Note: the PDK is modified. The flow below ran on ASAP7 with modified .lib files, in which the cells' delays, pin capacitances and power were randomly rescaled. The results are therefore not those of the original ASAP7. The other PDK files (.lef, .gds, wire RC) are unchanged.

==> src/rtl/io_intr_pkg.sv <==
// Shared types and defaults for the I/O interrupt controller.
// The vector defaults must match the CPU control unit and the assembler vector table.
package io_intr_pkg;

  typedef enum logic [1:0] {
    IDLE    = 2'd0,
    REQ     = 2'd1,
    SERVICE = 2'd2
  } state_e;

  localparam logic [9:0]  DEF_VEC_BASE   = 10'h3C0;
  localparam int unsigned DEF_VEC_STRIDE = 4;
  localparam int unsigned ID_W           = 3;

endpackage

==> src/rtl/io_prio_enc.sv <==
// Fixed-priority encoder: lowest set index wins.
module io_prio_enc
  import io_intr_pkg::*;
#(
  parameter int N_SRC = 4
) (
  input  logic [N_SRC-1:0] req,
  output logic             valid,
  output logic [ID_W-1:0]  idx
);

  always_comb begin
    valid = |req;
    idx   = '0;
    for (int i = N_SRC - 1; i >= 0; i--) begin
      if (req[i]) idx = ID_W'(i);
    end
  end

endmodule

==> src/rtl/io_intr_ctrl.sv <==
// Interrupt controller: edge-detects I/O events, masks them, and runs the
// request/ack/return handshake with the CPU control unit (no nesting).
module io_intr_ctrl
  import io_intr_pkg::*;
#(
  parameter int               N_SRC      = 4,
  parameter int               PC_W       = 10,
  parameter logic [PC_W-1:0]  VEC_BASE   = PC_W'(DEF_VEC_BASE),
  parameter int unsigned      VEC_STRIDE = DEF_VEC_STRIDE
) (
  input  logic             clk,
  input  logic             reset,
  input  logic [N_SRC-1:0] irq_in,
  input  logic             mask_we,
  input  logic [N_SRC-1:0] mask_wdata,
  output logic [N_SRC-1:0] mask_q,
  output logic [N_SRC-1:0] pending_q,
  output logic             intr_req,
  output logic [PC_W-1:0]  intr_vec,
  input  logic             intr_ack,
  input  logic             reti,
  output logic [ID_W-1:0]  active_id,
  output logic             in_service
);

  state_e           state_q, state_d;
  logic [N_SRC-1:0] irq_prev;
  logic [N_SRC-1:0] evt;
  logic [N_SRC-1:0] clr;
  logic             take;
  logic             win_vld;
  logic [ID_W-1:0]  win_idx;

  io_prio_enc #(.N_SRC(N_SRC)) u_prio (
    .req   (pending_q & mask_q),
    .valid (win_vld),
    .idx   (win_idx)
  );

  assign evt  = irq_in & ~irq_prev;
  assign take = (state_q == REQ) && intr_ack;

  always_comb begin
    clr = '0;
    for (int i = 0; i < N_SRC; i++) begin
      clr[i] = take && (active_id == ID_W'(i));
    end
  end

  always_comb begin
    state_d = state_q;
    case (state_q)
      IDLE:    if (win_vld)  state_d = REQ;
      REQ:     if (intr_ack) state_d = SERVICE;
      SERVICE: if (reti)     state_d = IDLE;
      default: state_d = IDLE;
    endcase
  end

  // irq_prev resets high so lines already asserted at reset release are not seen as edges.
  always_ff @(posedge clk) begin
    if (!reset) begin
      state_q   <= IDLE;
      irq_prev  <= '1;
      pending_q <= '0;
      mask_q    <= '0;
      active_id <= '0;
    end else begin
      state_q   <= state_d;
      irq_prev  <= irq_in;
      pending_q <= (pending_q & ~clr) | evt;
      if (mask_we) mask_q <= mask_wdata;
      if (state_q == IDLE && win_vld) active_id <= win_idx;
    end
  end

  // active_id is frozen outside IDLE, so the vector stays stable through REQ.
  assign intr_req   = (state_q == REQ);
  assign in_service = (state_q == SERVICE);
  assign intr_vec   = VEC_BASE + PC_W'(32'(active_id) * VEC_STRIDE);

endmodule

==> config.mk <==
export PLATFORM = asap7
export DESIGN_NAME = io_intr_ctrl
export DESIGN_NICKNAME = d
export VERILOG_FILES = /design/src/rtl/io_intr_pkg.sv /design/src/rtl/io_prio_enc.sv /design/src/rtl/io_intr_ctrl.sv
export SDC_FILE = /design/constraint.sdc
export NUM_CORES = 1
export LEC_CHECK = 0
export ABC_AREA = 1
export BC_NLDM_LIB_FILES = /design/modified/asap7sc7p5t_AO_RVT_FF_nldm_211120.lib /design/modified/asap7sc7p5t_INVBUF_RVT_FF_nldm_220122.lib /design/modified/asap7sc7p5t_OA_RVT_FF_nldm_211120.lib /design/modified/asap7sc7p5t_SIMPLE_RVT_FF_nldm_211120.lib /design/modified/asap7sc7p5t_SEQ_RVT_FF_nldm_220123.lib
export BUFFER_PORTS_ARGS = -buffer_cell BUFx2_ASAP7_75t_R
export CELL_PAD_IN_SITES_DETAIL_PLACEMENT = 2
export CELL_PAD_IN_SITES_GLOBAL_PLACEMENT = 2
export CORE_MARGIN = 3
export CORE_UTILIZATION = 25
export CORNER = BC
export CTS_CLUSTER_SIZE = 30
export DETAILED_ROUTE_END_ITERATION = 6
export MAX_ROUTING_LAYER = M5
export PLACE_DENSITY = 0.75
export SLEW_MARGIN = 20
export SYNTH_ARGS = -nofsm -noshare
export SYNTH_HDL_FRONTEND = slang
export SYNTH_HIERARCHICAL = 1
export SYNTH_MINIMUM_KEEP_SIZE = 0
export SYNTH_SLANG_ARGS = --single-unit
==> constraint.sdc <==
# times in ps, capacitances in fF
create_clock -name clk -period 240 [get_ports clk]
set_input_delay 12 -clock clk [delete_from_list [all_inputs] [get_ports clk]]
set_output_delay 12 -clock clk [all_outputs]
set_load 5 [all_outputs]
==> asap7_excerpts/config.mk <==
# From asap7/config.mk (excerpt)
# A value set with ?= is a default, which the design's own settings replace.
export DONT_USE_CELLS          = *x1p*_ASAP7* *xp*_ASAP7*
export DONT_USE_CELLS          += SDF* ICG*
export IO_PLACER_H             ?= M4
export IO_PLACER_V             ?= M5
export MIN_ROUTING_LAYER       ?= M2
export MIN_CLK_ROUTING_LAYER   ?= M4
export MAX_ROUTING_LAYER       ?= M7
==> asap7_excerpts/tech.lef <==
# From asap7/lef/asap7_tech_1x_201209.lef (excerpt)
LAYER M2
  TYPE ROUTING ;
  DIRECTION HORIZONTAL ;
  WIDTH 0.018 ;
  PITCH 0.045 0.036 ;
END M2
LAYER M3
  TYPE ROUTING ;
  DIRECTION VERTICAL ;
  PITCH 0.036 ;
  WIDTH 0.018 ;
END M3
LAYER M4
  TYPE ROUTING ;
  DIRECTION HORIZONTAL ;
  PITCH 0.048 ;
  WIDTH 0.024 ;
END M4
LAYER M5
  TYPE ROUTING ;
  DIRECTION VERTICAL ;
  PITCH 0.048 ;
  WIDTH 0.024 ;
END M5
LAYER M6
  TYPE ROUTING ;
  DIRECTION HORIZONTAL ;
  PITCH 0.064 ;
  WIDTH 0.032 ;
END M6
LAYER M7
  TYPE ROUTING ;
  DIRECTION VERTICAL ;
  PITCH 0.064 ;
  WIDTH 0.032 ;
  TYPE ROUTING ;
  DIRECTION VERTICAL ;
END M7
# From asap7/lef/asap7sc7p5t_28_R_1x_220121a.lef (excerpt)
SITE asap7sc7p5t
  CLASS CORE ;
  SIZE 0.054 BY 0.270 ;
END asap7sc7p5t
==> asap7_excerpts/setRC.tcl <==
# From asap7/setRC.tcl (excerpt)
# Resistance in kohm and capacitance in fF, per um of wire. Final timing uses extracted values instead.
set_layer_rc -layer M2 -resistance 4.62311E-02 -capacitance 1.84542E-01
set_layer_rc -layer M3 -resistance 3.63251E-02 -capacitance 1.53955E-01
set_layer_rc -layer M4 -resistance 2.03083E-02 -capacitance 1.89434E-01
set_layer_rc -layer M5 -resistance 1.93005E-02 -capacitance 1.71593E-01
set_layer_rc -layer M6 -resistance 1.18619E-02 -capacitance 1.76146E-01
set_layer_rc -layer M7 -resistance 1.25311E-02 -capacitance 1.47030E-01
set_wire_rc -signal -resistance 3.23151E-02 -capacitance 1.73323E-01
set_wire_rc -clock -resistance 5.13971E-02 -capacitance 1.44549E-01
==> asap7_excerpts/modified/cells.lib <==
/* Modified .lib (not the original ASAP7 values) */
/* Excerpt of the modified library that the flow read. Cells: for some kinds of gate, the type with
   the most instances after synthesis of the first run. It also covers part of the worst setup path
   after layout of the first run. Delay tables are given for some arcs of that path, cut to the rows
   and columns near its slews and loads. The other tables are samples, cut to their first index
   points. Units and nominal conditions, the same in each file, are given once. Other cells,
   attributes and tables are omitted. */
/* /design/modified/asap7sc7p5t_AO_RVT_FF_nldm_211120.lib (modified) */
library (asap7sc7p5t_AO_RVT_FF_nldm_211120) {
  delay_model : table_lookup;
  capacitive_load_unit (1,ff);
  leakage_power_unit : "1pW";
  time_unit : "1ps";
  voltage_unit : "1V";
  nom_voltage : 0.77;
  lu_table_template (delay_template_7x7_x1) {
    variable_1 : input_net_transition;
    variable_2 : total_output_net_capacitance;
  }
  cell (AOI21x1_ASAP7_75t_R) {
    area : 0.11664;
    leakage_power () {
      value : 60.5944;
    }
    pin (Y) {
      direction : output;
      function : "(!A1 * !B) + (!A2 * !B)";
      timing () {
        related_pin : "A1";
        timing_sense : negative_unate;
        timing_type : combinational;
        cell_rise (delay_template_7x7_x1) {
          index_1 ("5, 10");
          index_2 ("0.36, 0.72");
          values ( \
            "9.54902, 11.207", \
            "11.0534, 12.8965" \
          );
        }
      }
    }
    pin (A1) {
      direction : input;
      capacitance : 1.47535;
    }
    pin (A2) {
      direction : input;
      capacitance : 1.29683;
    }
    pin (B) {
      direction : input;
      capacitance : 1.47753;
    }
  }
}
/* /design/modified/asap7sc7p5t_INVBUF_RVT_FF_nldm_220122.lib (modified) */
library (asap7sc7p5t_INVBUF_RVT_FF_nldm_211120) {
  lu_table_template (delay_template_7x7_x1) {
    variable_1 : input_net_transition;
    variable_2 : total_output_net_capacitance;
  }
  cell (BUFx2_ASAP7_75t_R) {
    area : 0.0729;
    leakage_power () {
      value : 78.2807;
    }
    pin (Y) {
      direction : output;
      function : "A";
    }
    pin (A) {
      direction : input;
      capacitance : 0.525108;
    }
  }
  cell (BUFx6f_ASAP7_75t_R) {
    area : 0.1458;
    pin (Y) {
      direction : output;
      function : "A";
      timing () {
        related_pin : "A";
        timing_sense : positive_unate;
        timing_type : combinational;
        cell_fall (delay_template_7x7_x1) {
          index_1 ("10, 20, 40");
          index_2 ("2.88, 5.76");
          values ( \
            "23.3889, 26.2222", \
            "28.771, 31.6482", \
            "36.4957, 39.5325" \
          );
        }
      }
    }
    pin (A) {
      direction : input;
      capacitance : 1.21318;
    }
  }
  cell (INVx1_ASAP7_75t_R) {
    area : 0.04374;
    leakage_power () {
      value : 19.2436;
    }
    pin (Y) {
      direction : output;
      function : "!A";
    }
    pin (A) {
      direction : input;
      capacitance : 0.861482;
    }
  }
  cell (INVx2_ASAP7_75t_R) {
    area : 0.05832;
    pin (Y) {
      direction : output;
      function : "!A";
      timing () {
        related_pin : "A";
        timing_sense : negative_unate;
        timing_type : combinational;
        cell_rise (delay_template_7x7_x1) {
          index_1 ("10, 20, 40, 80");
          index_2 ("2.88, 5.76");
          values ( \
            "15.438, 22.318", \
            "20.3858, 28.6684", \
            "27.0615, 38.2998", \
            "36.4972, 51.4639" \
          );
        }
      }
    }
    pin (A) {
      direction : input;
      capacitance : 1.66377;
    }
  }
}
/* /design/modified/asap7sc7p5t_OA_RVT_FF_nldm_211120.lib (modified) */
library (asap7sc7p5t_OA_RVT_FF_nldm_211120) {
  lu_table_template (delay_template_7x7_x1) {
    variable_1 : input_net_transition;
    variable_2 : total_output_net_capacitance;
  }
  power_lut_template (power_template_7x7_x1) {
    variable_1 : input_transition_time;
    variable_2 : total_output_net_capacitance;
  }
  cell (OA21x2_ASAP7_75t_R) {
    area : 0.10206;
    leakage_power () {
      value : 91.1626;
    }
    pin (Y) {
      direction : output;
      function : "(A1 * B) + (A2 * B)";
      timing () {
        related_pin : "A1";
        timing_sense : positive_unate;
        timing_type : combinational;
        cell_rise (delay_template_7x7_x1) {
          index_1 ("5, 10, 20");
          index_2 ("1.44, 2.88, 5.76");
          values ( \
            "23.828, 27.6833, 34.2871", \
            "26.0544, 29.9107, 36.5094", \
            "30.3232, 34.1397, 40.725" \
          );
        }
      }
      internal_power () {
        related_pin : "B";
        when : "(!A1 * A2)";
        rise_power (power_template_7x7_x1) {
          index_1 ("5, 10");
          index_2 ("1.44, 2.88, 5.76");
          values ( \
            "0.165825, 0.173499, 0.182051", \
            "0.161319, 0.168484, 0.17749" \
          );
        }
      }
    }
    pin (A1) {
      direction : input;
      capacitance : 0.729661;
    }
    pin (A2) {
      direction : input;
      capacitance : 0.765218;
    }
    pin (B) {
      direction : input;
      capacitance : 0.750859;
    }
  }
}
/* /design/modified/asap7sc7p5t_SIMPLE_RVT_FF_nldm_211120.lib (modified) */
library (asap7sc7p5t_SIMPLE_RVT_FF_nldm_250407) {
  lu_table_template (delay_template_7x7) {
    variable_1 : input_net_transition;
    variable_2 : total_output_net_capacitance;
  }
  power_lut_template (power_template_7x7) {
    variable_1 : input_transition_time;
    variable_2 : total_output_net_capacitance;
  }
  cell (AND2x2_ASAP7_75t_R) {
    area : 0.08748;
    cell_leakage_power : 76.7672;
    leakage_power () {
      value : 76.7672;
    }
    pin (Y) {
      direction : output;
      function : "(A * B)";
      timing () {
        related_pin : "A";
        timing_sense : positive_unate;
        timing_type : combinational;
        cell_rise (delay_template_7x7) {
          index_1 ("5, 10, 20");
          index_2 ("1.44, 2.88, 5.76");
          values ( \
            "15.2462, 17.8568, 22.3601", \
            "16.2638, 18.8719, 23.3693", \
            "18.08, 20.7019, 25.2126" \
          );
        }
      }
      internal_power () {
        related_pin : "B";
        rise_power (power_template_7x7) {
          index_1 ("5, 10");
          index_2 ("1.44, 2.88, 5.76");
          values ( \
            "0.404232, 0.417731, 0.430723", \
            "0.398119, 0.409919, 0.424226" \
          );
        }
      }
    }
    pin (A) {
      direction : input;
      capacitance : 0.582493;
    }
    pin (B) {
      direction : input;
      capacitance : 0.594321;
    }
  }
  cell (NAND2x1_ASAP7_75t_R) {
    area : 0.08748;
    cell_leakage_power : 42.3532;
    leakage_power () {
      value : 42.3532;
    }
    pin (Y) {
      direction : output;
      function : "(!A) + (!B)";
      timing () {
        related_pin : "A";
        timing_sense : negative_unate;
        timing_type : combinational;
        cell_rise (delay_template_7x7) {
          index_1 ("5, 10");
          index_2 ("0.72, 1.44");
          values ( \
            "11.6324, 14.6358", \
            "14.091, 17.1123" \
          );
        }
      }
    }
    pin (A) {
      direction : input;
      capacitance : 1.04661;
    }
    pin (B) {
      direction : input;
      capacitance : 1.04813;
    }
  }
  cell (NOR2x1_ASAP7_75t_R) {
    area : 0.08748;
    cell_leakage_power : 24.3126;
    leakage_power () {
      value : 24.3126;
    }
    pin (Y) {
      direction : output;
      function : "(!A * !B)";
    }
    pin (A) {
      direction : input;
      capacitance : 1.11123;
    }
    pin (B) {
      direction : input;
      capacitance : 1.12627;
    }
  }
  cell (NOR2x2_ASAP7_75t_R) {
    area : 0.1458;
    pin (Y) {
      direction : output;
      function : "(!A * !B)";
      timing () {
        related_pin : "B";
        timing_sense : negative_unate;
        timing_type : combinational;
        cell_fall (delay_template_7x7) {
          index_1 ("40, 80");
          index_2 ("1.44, 2.88, 5.76");
          values ( \
            "18.8948, 24.6122, 33.8233", \
            "24.0616, 31.5722, 43.7186" \
          );
        }
      }
    }
    pin (A) {
      direction : input;
      capacitance : 2.15048;
    }
    pin (B) {
      direction : input;
      capacitance : 2.27111;
    }
  }
  cell (OR2x2_ASAP7_75t_R) {
    area : 0.08748;
    cell_leakage_power : 80.0993;
    leakage_power () {
      value : 80.0993;
    }
    pin (Y) {
      direction : output;
      function : "(A) + (B)";
      timing () {
        related_pin : "A";
        timing_sense : positive_unate;
        timing_type : combinational;
        cell_rise (delay_template_7x7) {
          index_1 ("5, 10, 20");
          index_2 ("1.44, 2.88");
          values ( \
            "16.4263, 19.1348", \
            "18.2211, 20.9226", \
            "21.6038, 24.3053" \
          );
        }
      }
    }
    pin (A) {
      direction : input;
      capacitance : 0.671719;
    }
    pin (B) {
      direction : input;
      capacitance : 0.669289;
    }
  }
  cell (TIELOx1_ASAP7_75t_R) {
    area : 0.04374;
    cell_leakage_power : 0.81391;
    leakage_power () {
      value : 0.81391;
    }
    pin (L) {
      direction : output;
      function : "0";
    }
  }
}
/* /design/modified/asap7sc7p5t_SEQ_RVT_FF_nldm_220123.lib (modified) */
library (asap7sc7p5t_SEQ_RVT_FF_nldm_220123) {
  lu_table_template (delay_template_7x7) {
    variable_1 : input_net_transition;
    variable_2 : total_output_net_capacitance;
  }
  power_lut_template (passive_power_template_7x1) {
    variable_1 : input_transition_time;
  }
  cell (DFFHQNx1_ASAP7_75t_R) {
    area : 0.2916;
    leakage_power () {
      value : 91.9258;
    }
    pin (QN) {
      direction : output;
      function : "IQN";
      timing () {
        related_pin : "CLK";
        timing_sense : non_unate;
        timing_type : rising_edge;
        cell_fall (delay_template_7x7) {
          index_1 ("40, 80");
          index_2 ("1.44, 2.88");
          values ( \
            "69.8873, 79.0624", \
            "78.1138, 87.2838" \
          );
        }
      }
    }
    pin (CLK) {
      direction : input;
      capacitance : 0.563771;
      internal_power () {
        when : "(!D * !QN)";
        fall_power (passive_power_template_7x1) {
          index_1 ("5, 10, 20");
          values ( \
            "0.861327, 0.854374, 0.848186" \
          );
        }
      }
    }
    pin (D) {
      direction : input;
      capacitance : 0.671058;
    }
    ff (IQN,IQNN) {
      clocked_on : "CLK";
      next_state : "!D";
    }
  }
}
Results with the modified .lib:
; ---- The excerpt's cells in the synthesized netlist of the first run
[synth_cells_by_type]
columns = cell, count, total_area_um2
row1 = DFFHQNx1, 17, 4.957
row2 = INVx1, 15, 0.656
row3 = BUFx2, 12, 0.875
row4 = OA21x2, 11, 1.123
row5 = AND2x2, 11, 0.962
row6 = NAND2x1, 6, 0.525
row7 = NOR2x1, 6, 0.525
row8 = OR2x2, 5, 0.437
row9 = INVx2, 4, 0.233
row10 = AOI21x1, 3, 0.350
row11 = TIELOx1, 2, 0.087
row12 = BUFx6f, 1, 0.146
row13 = NOR2x2, 1, 0.146
row14 = types not in the excerpt (7), 16, 1.589
row15 = all cells, 110, 12.612

; ---- Slew, load and delay along the final worst setup path of the first run
; Loads are pin plus wire capacitance. Wire resistance can move a delay away from a plain table lookup.
[layout_launch]
path_kind = register to output
launch_clk_at_ps = 60.3
[layout_arcs]
columns = cell, pins, edges, input_wire_delay_ps, in_slew_ps, load_cap_fF, arc_delay_ps, t_out_ps
row1 = DFFHQNx1, CLK->QN, rise->fall, 0.0, 40.2, 2.52, 76.7, 137.0
row2 = INVx2, A->Y, fall->rise, 0.2, 37.1, 4.39, 31.6, 168.8
row3 = NOR2x2, B->Y, rise->fall, 0.4, 41.0, 2.01, 21.2, 190.4
row4 = BUFx6f, A->Y, fall->fall, 0.2, 34.1, 5.26, 36.4, 227.0
[layout_path_end]
arrival_time_ps = 227.7
required_ps = 228.0
setup_slack_ps = 0.3

Results with the modified .lib:
==> results of run 1 <==
==> cell type report <==
| cell class | count | area, sq um | share of cell area, % |
|---|---|---|---|
| inverter | 20 | 1.01 | 5.48 |
| timing repair buffer | 59 | 4.71 | 25.6 |
| tap | 50 | 1.46 | 7.94 |
| sequential | 17 | 4.97 | 27.1 |
| clock buffer | 4 | 0.321 | 1.75 |
| tie | 8 | 0.350 | 1.90 |
| multi-input combinational | 57 | 5.55 | 30.2 |
==> how the worst max path moves through the flow <==
stage / start / end / slack [ps] / cells past startpoint
2_1_floorplan: pending_q[3] / active_id[1] / -15 / 6
3_3_place_gp: pending_q[3] / active_id[1] / 2 / 5
3_5_place_dp: mask_q[3] / active_id[1] / -5 / 5
4_1_cts: state_q[0] / in_service / -2 / 3
5_1_grt: state_q[0] / in_service / -10 / 3
6_report: state_q[0] / in_service / 0.3 / 3
==> worst max-delay path: cells and delay by family (launching register included) <==
kind | cells | cell delay, ps
flops | 1 | 77
buf+inv | 2 | 68
simple gates | 1 | 21
==> per-layer routing <==
layer  part of all wire, %  routed length, um  track usage, %  up-vias
M7                       0                  0               -        -
M6                       0                  0               -        0
M5                     5.8                 22           0.815        0
M4                      14                 55            2.69       24
M3                      47                179            5.55       41
M2                      32                122            4.23      504
M1                       -                  -               -      424
==> cell usage in the layout, fill, tap and decap left out, drive strengths merged <==
master,count
DFFHQN,17
TIEHI,4
OA21,11
OAI21,5
NAND2,6
AOI21,3
OR2,5
BUF,63
NAND3,1
AO21,2
AND2,11
NOR2,7
TIELO,4
AND3,5
OR4,1
INV,20
==> Yosys cell counts <==
library cell and instances:
OR2x2 5, BUFx6f 1, AO21x1 2, INVx3 1, BUFx2 12, AND2x2 11
OA21x2 11, TIELOx1 2, AND3x1 5, OR4x2 1, OAI21x1 5, NOR2x1 6
INVx2 4, NAND3x1 1, INVx1 15, NOR2x2 1, AOI21x1 3, NAND2x1 6
DFFHQNx1 17, TIEHIx1 1
==> cell families after synthesis <==
kind of cell,after synthesis,share of synthesized area (%)
buf+inv,33,15.7
simple gates,36,26.2
other cells,3,1.04
flops,17,39.3
compound gates,21,17.7
==> stage by stage <==
stage	hold slack, ps	power (mW)	instance area (sq um)
after global placement	37.6	0.196	15.7
after detailed placement	37.9	0.197	15.7
after CTS	1.14	0.267	17.8
after global routing	2.26	0.276	18.4
after floorplan	14.4	0.184	12.8
final	2.27	0.269	18.4
==> where the power goes <==
group / internal [mW] / switching (mW)
Clock: 0.0284 / 0.0358
Combinational: 0.0305 / 0.0369
Sequential: 0.133 / 0.00429
==> flip-flops by register name, summed over array words and instances, names as in the netlist <==
name,flops
irq_prev,4
mask_q,4
pending_q,4
active_id,3
state_q,2
==> timing repair <==
item,4_1_cts,5_1_grt
setup buffers,4,4
resized for setup,6,11
hold endpoints to repair,16,0
pin swaps,2,0
endpoints found under the setup margin,7,13
hold buffers,19,0
==> impl_metrics.toml, run 1 <==
[timing]
skew_ps = 3.80
setup-violations-final = 0
setup_tns_ps = 0
post-route-period-util_pct = 99.9
post-route-min-period_ps = 240
slew_viol_final = 0
setup_ws_ps = 0.305
relSlewSlack_pct = 64.0
rsz0062_at_grt = "yes"
hold_viol_final = 0
max_freq_ghz = 4.17
worst_slew_pin_slew_ps = 115

[route]
wl_per_cell_um = 1.77
routed_via_density = 4.62
vias = 993
finalWirelength_um = 380
ant_nets = 0
drt_iter0_markers = 8
dr.pass1.iters = 3
drc_errors = 0

[final_layout]
utilization_pct = 38.5
nets = 179
final_cell_count_no_fill = 215
drive_above_1_share_pct = 61.8
synthToLayoutAreaGrowth_pct = 45.7
num_antenna_cells = 0
fillers = 339

[floorplanning]
die_w_um = 13.1
io_pins = 36
rows = 25
die_h_um = 13.1
start_util_pct = 26.4
die-area_sq_um = 172
core_sq_um = 47.7

[worst_hold_path]
holdPathEnd = "state_q[0]"
min_from = "intr_ack"
worstHoldPathCells = 4
hp-class = "in -> reg"

[run]
maxCapViolCount = 0

[synth]
synthDistinctLibCells = 20
synth_top_area_share_pct = 39.3
synth_area_sq_um = 12.6
synth_seq_area_share_pct = 39.3
synth_top_area_cell = "DFFHQNx1"
synthCells = 110
synth.avg_cell_area_sq_um = 0.115
ys_seq_elements = 17
synthTopCellsByArea = "DFFHQNx1, OA21x2, AND2x2"
ys_warn_count = 33

[global_route]
grt_max_degree = 12
grt_pass1_vias = 1086
grt.total_usage_pct = 3.52
grt_pass1_wl_um = 559
grt_overflow = 0

[setup_path]
worst-endpoint-required_ps = 228
critPathSlowestCell = "DFFHQNx1"
cp.arrival_ps = 228
path_max_fanout = 4
r2r_end = "active_id[1]"
r2r_start = "pending_q[1]"
crit_chain = "INVx2, NOR2x2, BUFx6f"
max_stage_delay_ps = 77
endpoint_kind = "output pin"
start_kind = "flop"
path_class = "reg -> out"
reg2reg_slack_ps = 4
rr_worst_depth = 5

[clocking]
root_buffer = "BUFx2"
clk_pin_slew_worst_paths_ps = 40
clock-sinks = 17
clock_latency_ps = 60
cts_inserted_buffers = 3
htree_levels = 1
cts_tree = "built"
clockBufferDepth = 2

[placement]
dpl.hpwl_um = 303
dp.cells = 184
io_buffers = 28
dp_slack_ps = -4.66
gp_congestion = 0.509

[run_status]
status = "finished, final reports clean"

[power_and_ir_drop]
pwr_density_cell_nw_per_um2 = 14600
ir_worst_vdd_v = 0.00279
p_leak_nw = 9.11
Power figures use the tool's default switching activity.
==> inputs of run 2 (changes only) <==
--- a/config.mk
+++ b/config.mk
@@ -16,7 +16,7 @@
 export CTS_CLUSTER_SIZE = 30
 export DETAILED_ROUTE_END_ITERATION = 6
 export MAX_ROUTING_LAYER = M5
-export PLACE_DENSITY = 0.75
+export PLACE_DENSITY = 0.72
 export SLEW_MARGIN = 20
 export SYNTH_ARGS = -nofsm -noshare
 export SYNTH_HDL_FRONTEND = slang
==> constraint.sdc (replaced) <==
# times in ps, capacitances in fF
create_clock -name clk -period 270 [get_ports clk]
set_input_delay 13.5 -clock clk [delete_from_list [all_inputs] [get_ports clk]]
set_output_delay 13.5 -clock clk [all_outputs]
set_load 5 [all_outputs]
Results with the modified .lib:
==> impl_metrics.toml, run 2 (synthesis gave the netlist of run 1 again) <==
[global_route]
grt_overflow = 0
grt_max_degree = 12
grt_pass1_vias = 1082
grt.total_usage_pct = 3.47
grt_pass1_wl_um = 561

[final_layout]
drive_above_1_share_pct = 56.7
num_antenna_cells = 0
synthToLayoutAreaGrowth_pct = 37.2
largestRegisters = "irq_prev x4, mask_q x4, pending_q x4"
nets = 171
layout_common_cells = "BUFx2, DFFHQNx1, INVx1"
final_cell_count_no_fill = 207
utilization_pct = 36.2
design_area_sq_um = 17.3
final_common_cell = "BUFx2"

[setup_path]
cp.arrival_ps = 241
r2r_start = "pending_q[2]"
worst-endpoint-required_ps = 257
path_class = "reg -> out"
critical_path.top_delay_family = "buffers and inverters"
startpoint = "state_q[0]"
r2r_end = "active_id[1]"
rr_worst_depth = 5
critPathSlowestCell = "DFFHQNx1"
crit_chain = "INVx2, NOR2x2, BUFx2"
crit_buf_inv = 2
endpoint_kind = "output pin"
reg2reg_slack_ps = 17
path_max_fanout = 4
start_kind = "flop"
max_stage_delay_ps = 78

[route]
dr.pass1.iters = 2
drc_errors = 0
vias = 959
wl_m4_um = 39
drt_iter0_markers = 9
routed-wl-m3_um = 180
wl_per_cell_um = 1.74
finalWirelength_um = 361
wirelength_m2_um = 109
ant_nets = 0
routed_via_density = 4.63

[timing]
hold_viol_final = 0
worst_slew_pin_slew_ps = 110
skew_ps = 6.06
post-route-min-period_ps = 254
relSlewSlack_pct = 65.8
max_freq_ghz = 3.94
slew_viol_final = 0
rsz0062_at_grt = "no"
setup-violations-final = 0
post-route-period-util_pct = 94.1
setup_tns_ps = 0

[floorplanning]
die_h_um = 13.1
die-area_sq_um = 172
die_w_um = 13.1
rows = 25
core_sq_um = 47.7
io_pins = 36
start_util_pct = 26.4

[power_and_ir_drop]
pwr_density_cell_nw_per_um2 = 13200
power_frac_seq_pct = 53.5
switchingPower_mw = 0.0701
p_int_mw = 0.159
ir_worst_vdd_v = 0.00216
p_leak_nw = 7.72
comb_power_share_pct = 23.5
switching_share_pct = 30.6
power_frac_clock_pct = 22.9

[clocking]
root_buffer = "BUFx2"
cts_inserted_buffers = 3
clk_pin_slew_worst_paths_ps = 46
clock_latency_ps = 63
htree_levels = 1
clock-sinks = 17
cts_tree = "built"
clockBufferDepth = 2

[run_status]
status = "finished, final reports clean"

[placement]
gp_congestion = 0.507
dpl_cell_area_sq_um = 15.5
io_buffers = 28
dp.cells = 182
dpl.hpwl_um = 304

[worst_hold_path]
min_from = "irq_in[1]"
holdPathEnd = "pending_q[1]"
hp-class = "in -> reg"
worstHoldPathCells = 4

[run]
maxCapViolCount = 0
==> run 2: cell types whose count changed in the layout (fill, tap and decap cells not counted), sizes merged <==
cell,change
BUF,-9
INV,+1
==> run 2: worst reg2reg max path, stage delays in order, from the launching register on <==
cell and delay, ps:
DFFHQNx1 76, NOR2x1 36, OR4x2 42, AND3x1 29, AOI21x1 22, OA21x2 31
==> run 2: repair_timing <==
action,4_1_cts,5_1_grt
setup buffers,0,0
gates resized for setup,0,0
hold endpoints to repair,16,0
hold buffers,21,0
==> run 2: routing by layer <==
metal  share of wire, %  global-route usage, %
M2                   30                   4.07
M3                   50                   5.87
M4                   11                   1.74
M5                  8.9                   1.32
M6                    0                      -
M7                    0                      -
==> run 2: area by class of cell <==
type	count	area, sq um
multi-input cells	57	5.54
inverters	20	0.962
repair buffers	51	3.75
tie cells	8	0.350
flip-flops and latches	17	4.96
well taps	50	1.46
clock buffers	3	0.219
clock inverters	1	0.0729
fillers	325	30.4
==> run 2: how the worst max path moves through the flow <==
stage                   endpoint  slack [ps]  depth (start not counted)
floorplan           active_id[1]          10                          6
global placement    active_id[1]          30                          5
detailed placement  active_id[1]          25                          5
CTS                   in_service          11                          3
global route          in_service           4                          3
finish                in_service          16                          3
==> run 2: power groups by stage <==
stage	Sequential [mW]	Combinational (mW)	Clock, mW
2_1_floorplan	0.126	0.0373	0
3_3_place_gp	0.126	0.0470	0
3_5_place_dp	0.127	0.0476	0
4_1_cts	0.123	0.0543	0.0540
5_1_grt	0.123	0.0572	0.0572
6_report	0.123	0.0540	0.0525
==> run 2: per-stage QoR <==
stage | setup slack, ps | hold slack [ps] | total power, mW
3_3_place_gp | 29.7 | 39.2 | 0.173
3_5_place_dp | 24.5 | 39.2 | 0.174
6_report | 15.9 | 4.08 | 0.229
2_1_floorplan | 9.57 | 15.9 | 0.164
5_1_grt | 4.10 | 1.17 | 0.238
4_1_cts | 11.4 | 2.60 | 0.231
==> inputs of run 3 (changes only) <==
--- a/config.mk
+++ b/config.mk
@@ -16,7 +16,7 @@
 export CTS_CLUSTER_SIZE = 30
 export DETAILED_ROUTE_END_ITERATION = 6
 export MAX_ROUTING_LAYER = M5
-export PLACE_DENSITY = 0.72
+export PLACE_DENSITY_LB_ADDON = 0.2
 export SLEW_MARGIN = 20
 export SYNTH_ARGS = -nofsm -noshare
 export SYNTH_HDL_FRONTEND = slang
Results with the modified .lib:
==> impl_metrics.toml, run 3 (synthesis gave the netlist of run 1 again) <==
[final_layout]
final_cell_count_no_fill = 205
layout_common_cells = "BUFx2, DFFHQNx1, INVx1"
utilization_pct = 36.1
drive_above_1_share_pct = 56.1
synthToLayoutAreaGrowth_pct = 36.5
largestRegisters = "irq_prev x4, mask_q x4, pending_q x4"
final_common_cell = "BUFx2"
nets = 169
num_antenna_cells = 0

[setup_path]
crit_chain = "INVx2, NOR2x2, BUFx2"
cp.arrival_ps = 240
path_class = "reg -> out"
crit_buf_inv = 2
worst-endpoint-required_ps = 257
critPathSlowestCell = "DFFHQNx1"
start_kind = "flop"
max_stage_delay_ps = 78
startpoint = "state_q[0]"
r2r_start = "pending_q[3]"
path_max_fanout = 4
critical_path.top_delay_family = "buffers and inverters"
endpoint_kind = "output pin"

[timing]
worst_slew_pin_slew_ps = 90.3
hold_viol_final = 0
rsz0062_at_grt = "no"
slew_viol_final = 0
skew_ps = 4.21
relSlewSlack_pct = 71.8
post-route-min-period_ps = 254
setup-violations-final = 0
max_freq_ghz = 3.94
post-route-period-util_pct = 93.9
setup_tns_ps = 0

[floorplanning]
start_util_pct = 26.4
core_sq_um = 47.7
rows = 25
die_w_um = 13.1
die-area_sq_um = 172
io_pins = 36
die_h_um = 13.1

[power_and_ir_drop]
power_frac_clock_pct = 24.5
switching_share_pct = 28.6
p_leak_nw = 7.69
p_int_mw = 0.166
power_frac_seq_pct = 52.7
pwr_density_cell_nw_per_um2 = 13500
ir_worst_vdd_v = 0.00277
switchingPower_mw = 0.0666
comb_power_share_pct = 22.8

[placement]
dp.cells = 184
io_buffers = 28
gp_congestion = 0.508
dpl.hpwl_um = 294

[route]
wirelength_m2_um = 116
wl_per_cell_um = 1.69
vias = 937
drc_errors = 0
drt_iter0_markers = 7
finalWirelength_um = 346
routed_via_density = 4.57
dr.pass1.iters = 4
routed-wl-m3_um = 153
ant_nets = 0
wl_m4_um = 53

[global_route]
grt_overflow = 0
grt_max_degree = 11
grt.total_usage_pct = 3.25
grt_pass1_wl_um = 522
grt_pass1_vias = 995

[worst_hold_path]
min_from = "irq_in[1]"
hp-class = "in -> reg"

[clocking]
root_buffer = "BUFx2"
clk_pin_slew_worst_paths_ps = 41
clock_latency_ps = 61
htree_levels = 1
clock-sinks = 17
cts_tree = "built"
clockBufferDepth = 2
cts_inserted_buffers = 3
postCtsResizedCells = 0

[run_status]
status = "finished, final reports clean"

[run]
maxCapViolCount = 0
## run 3: changes by cell type in the layout (fill, tap and decap cells not counted)
cell,previous run,this run
BUFx2,52,48
BUFx4,0,1
INVx3,2,1
BUFx3,2,4
## run 3: routing by layer
layer  up-vias  track usage (%)  share of wire (%)
M1         404                -                  -
M2         463             3.99                 34
M3          50             5.10                 44
M4          20             2.50                 15
M5           0            0.671                6.4
M6           0                -                  0
M7           -                -                  0
## run 3: power by group through the flow
| stage | registers, mW | logic [mW] | clock network, mW |
|---|---|---|---|
| 2_1_floorplan | 0.126 | 0.0373 | 0 |
| 5_1_grt | 0.123 | 0.0562 | 0.0608 |
| 6_report | 0.123 | 0.0531 | 0.0570 |
| 3_3_place_gp | 0.127 | 0.0478 | 0 |
| 4_1_cts | 0.123 | 0.0537 | 0.0577 |
| 3_5_place_dp | 0.127 | 0.0483 | 0 |
## run 3: what timing repair did
action,4_1_cts,5_1_grt
endpoints found under the hold margin,13,0
setup buffers,0,0
hold buffers,17,0
## run 3: worst min-delay path, stage by stage
cell and delay [ps]:
BUFx2 18, BUFx2 24, NAND2x1 14, AOI21x1 14
## run 3: through the flow
| stage | total power [mW] | hold WS (ps) | area, sq um | setup slack [ps] |
|---|---|---|---|---|
| 4_1_cts | 0.234 | 0.875 | 17.2 | 13.1 |
| 2_1_floorplan | 0.164 | 15.9 | 12.8 | 9.57 |
| 3_5_place_dp | 0.175 | 39.4 | 15.7 | 25.5 |
| 6_report | 0.233 | 1.47 | 17.2 | 16.4 |
| 5_1_grt | 0.240 | 0.499 | 17.2 | 5.38 |
| 3_3_place_gp | 0.174 | 39.1 | 15.7 | 28.8 |
## run 3: layout make-up
cell class                      instances  area [sq um]
Sequential cell                        17          4.96
Clock buffer                            4         0.321
Tie cell                                8         0.350
Tap cell                               50          1.46
Fill cell                             325          30.5
Multi-Input combinational cell         57          5.54
Inverter                               20         0.962
Timing Repair Buffer                   49          3.63
## run 3: path summary, 6_finish.rpt
check / endpoint / slack, ps / cells past startpoint
hold reg to reg: pending_q[1] / 76 / 2
hold / removal: pending_q[1] / 1 / 4
setup reg to reg: active_id[1] / 22 / 5
setup / recovery: in_service / 16 / 3
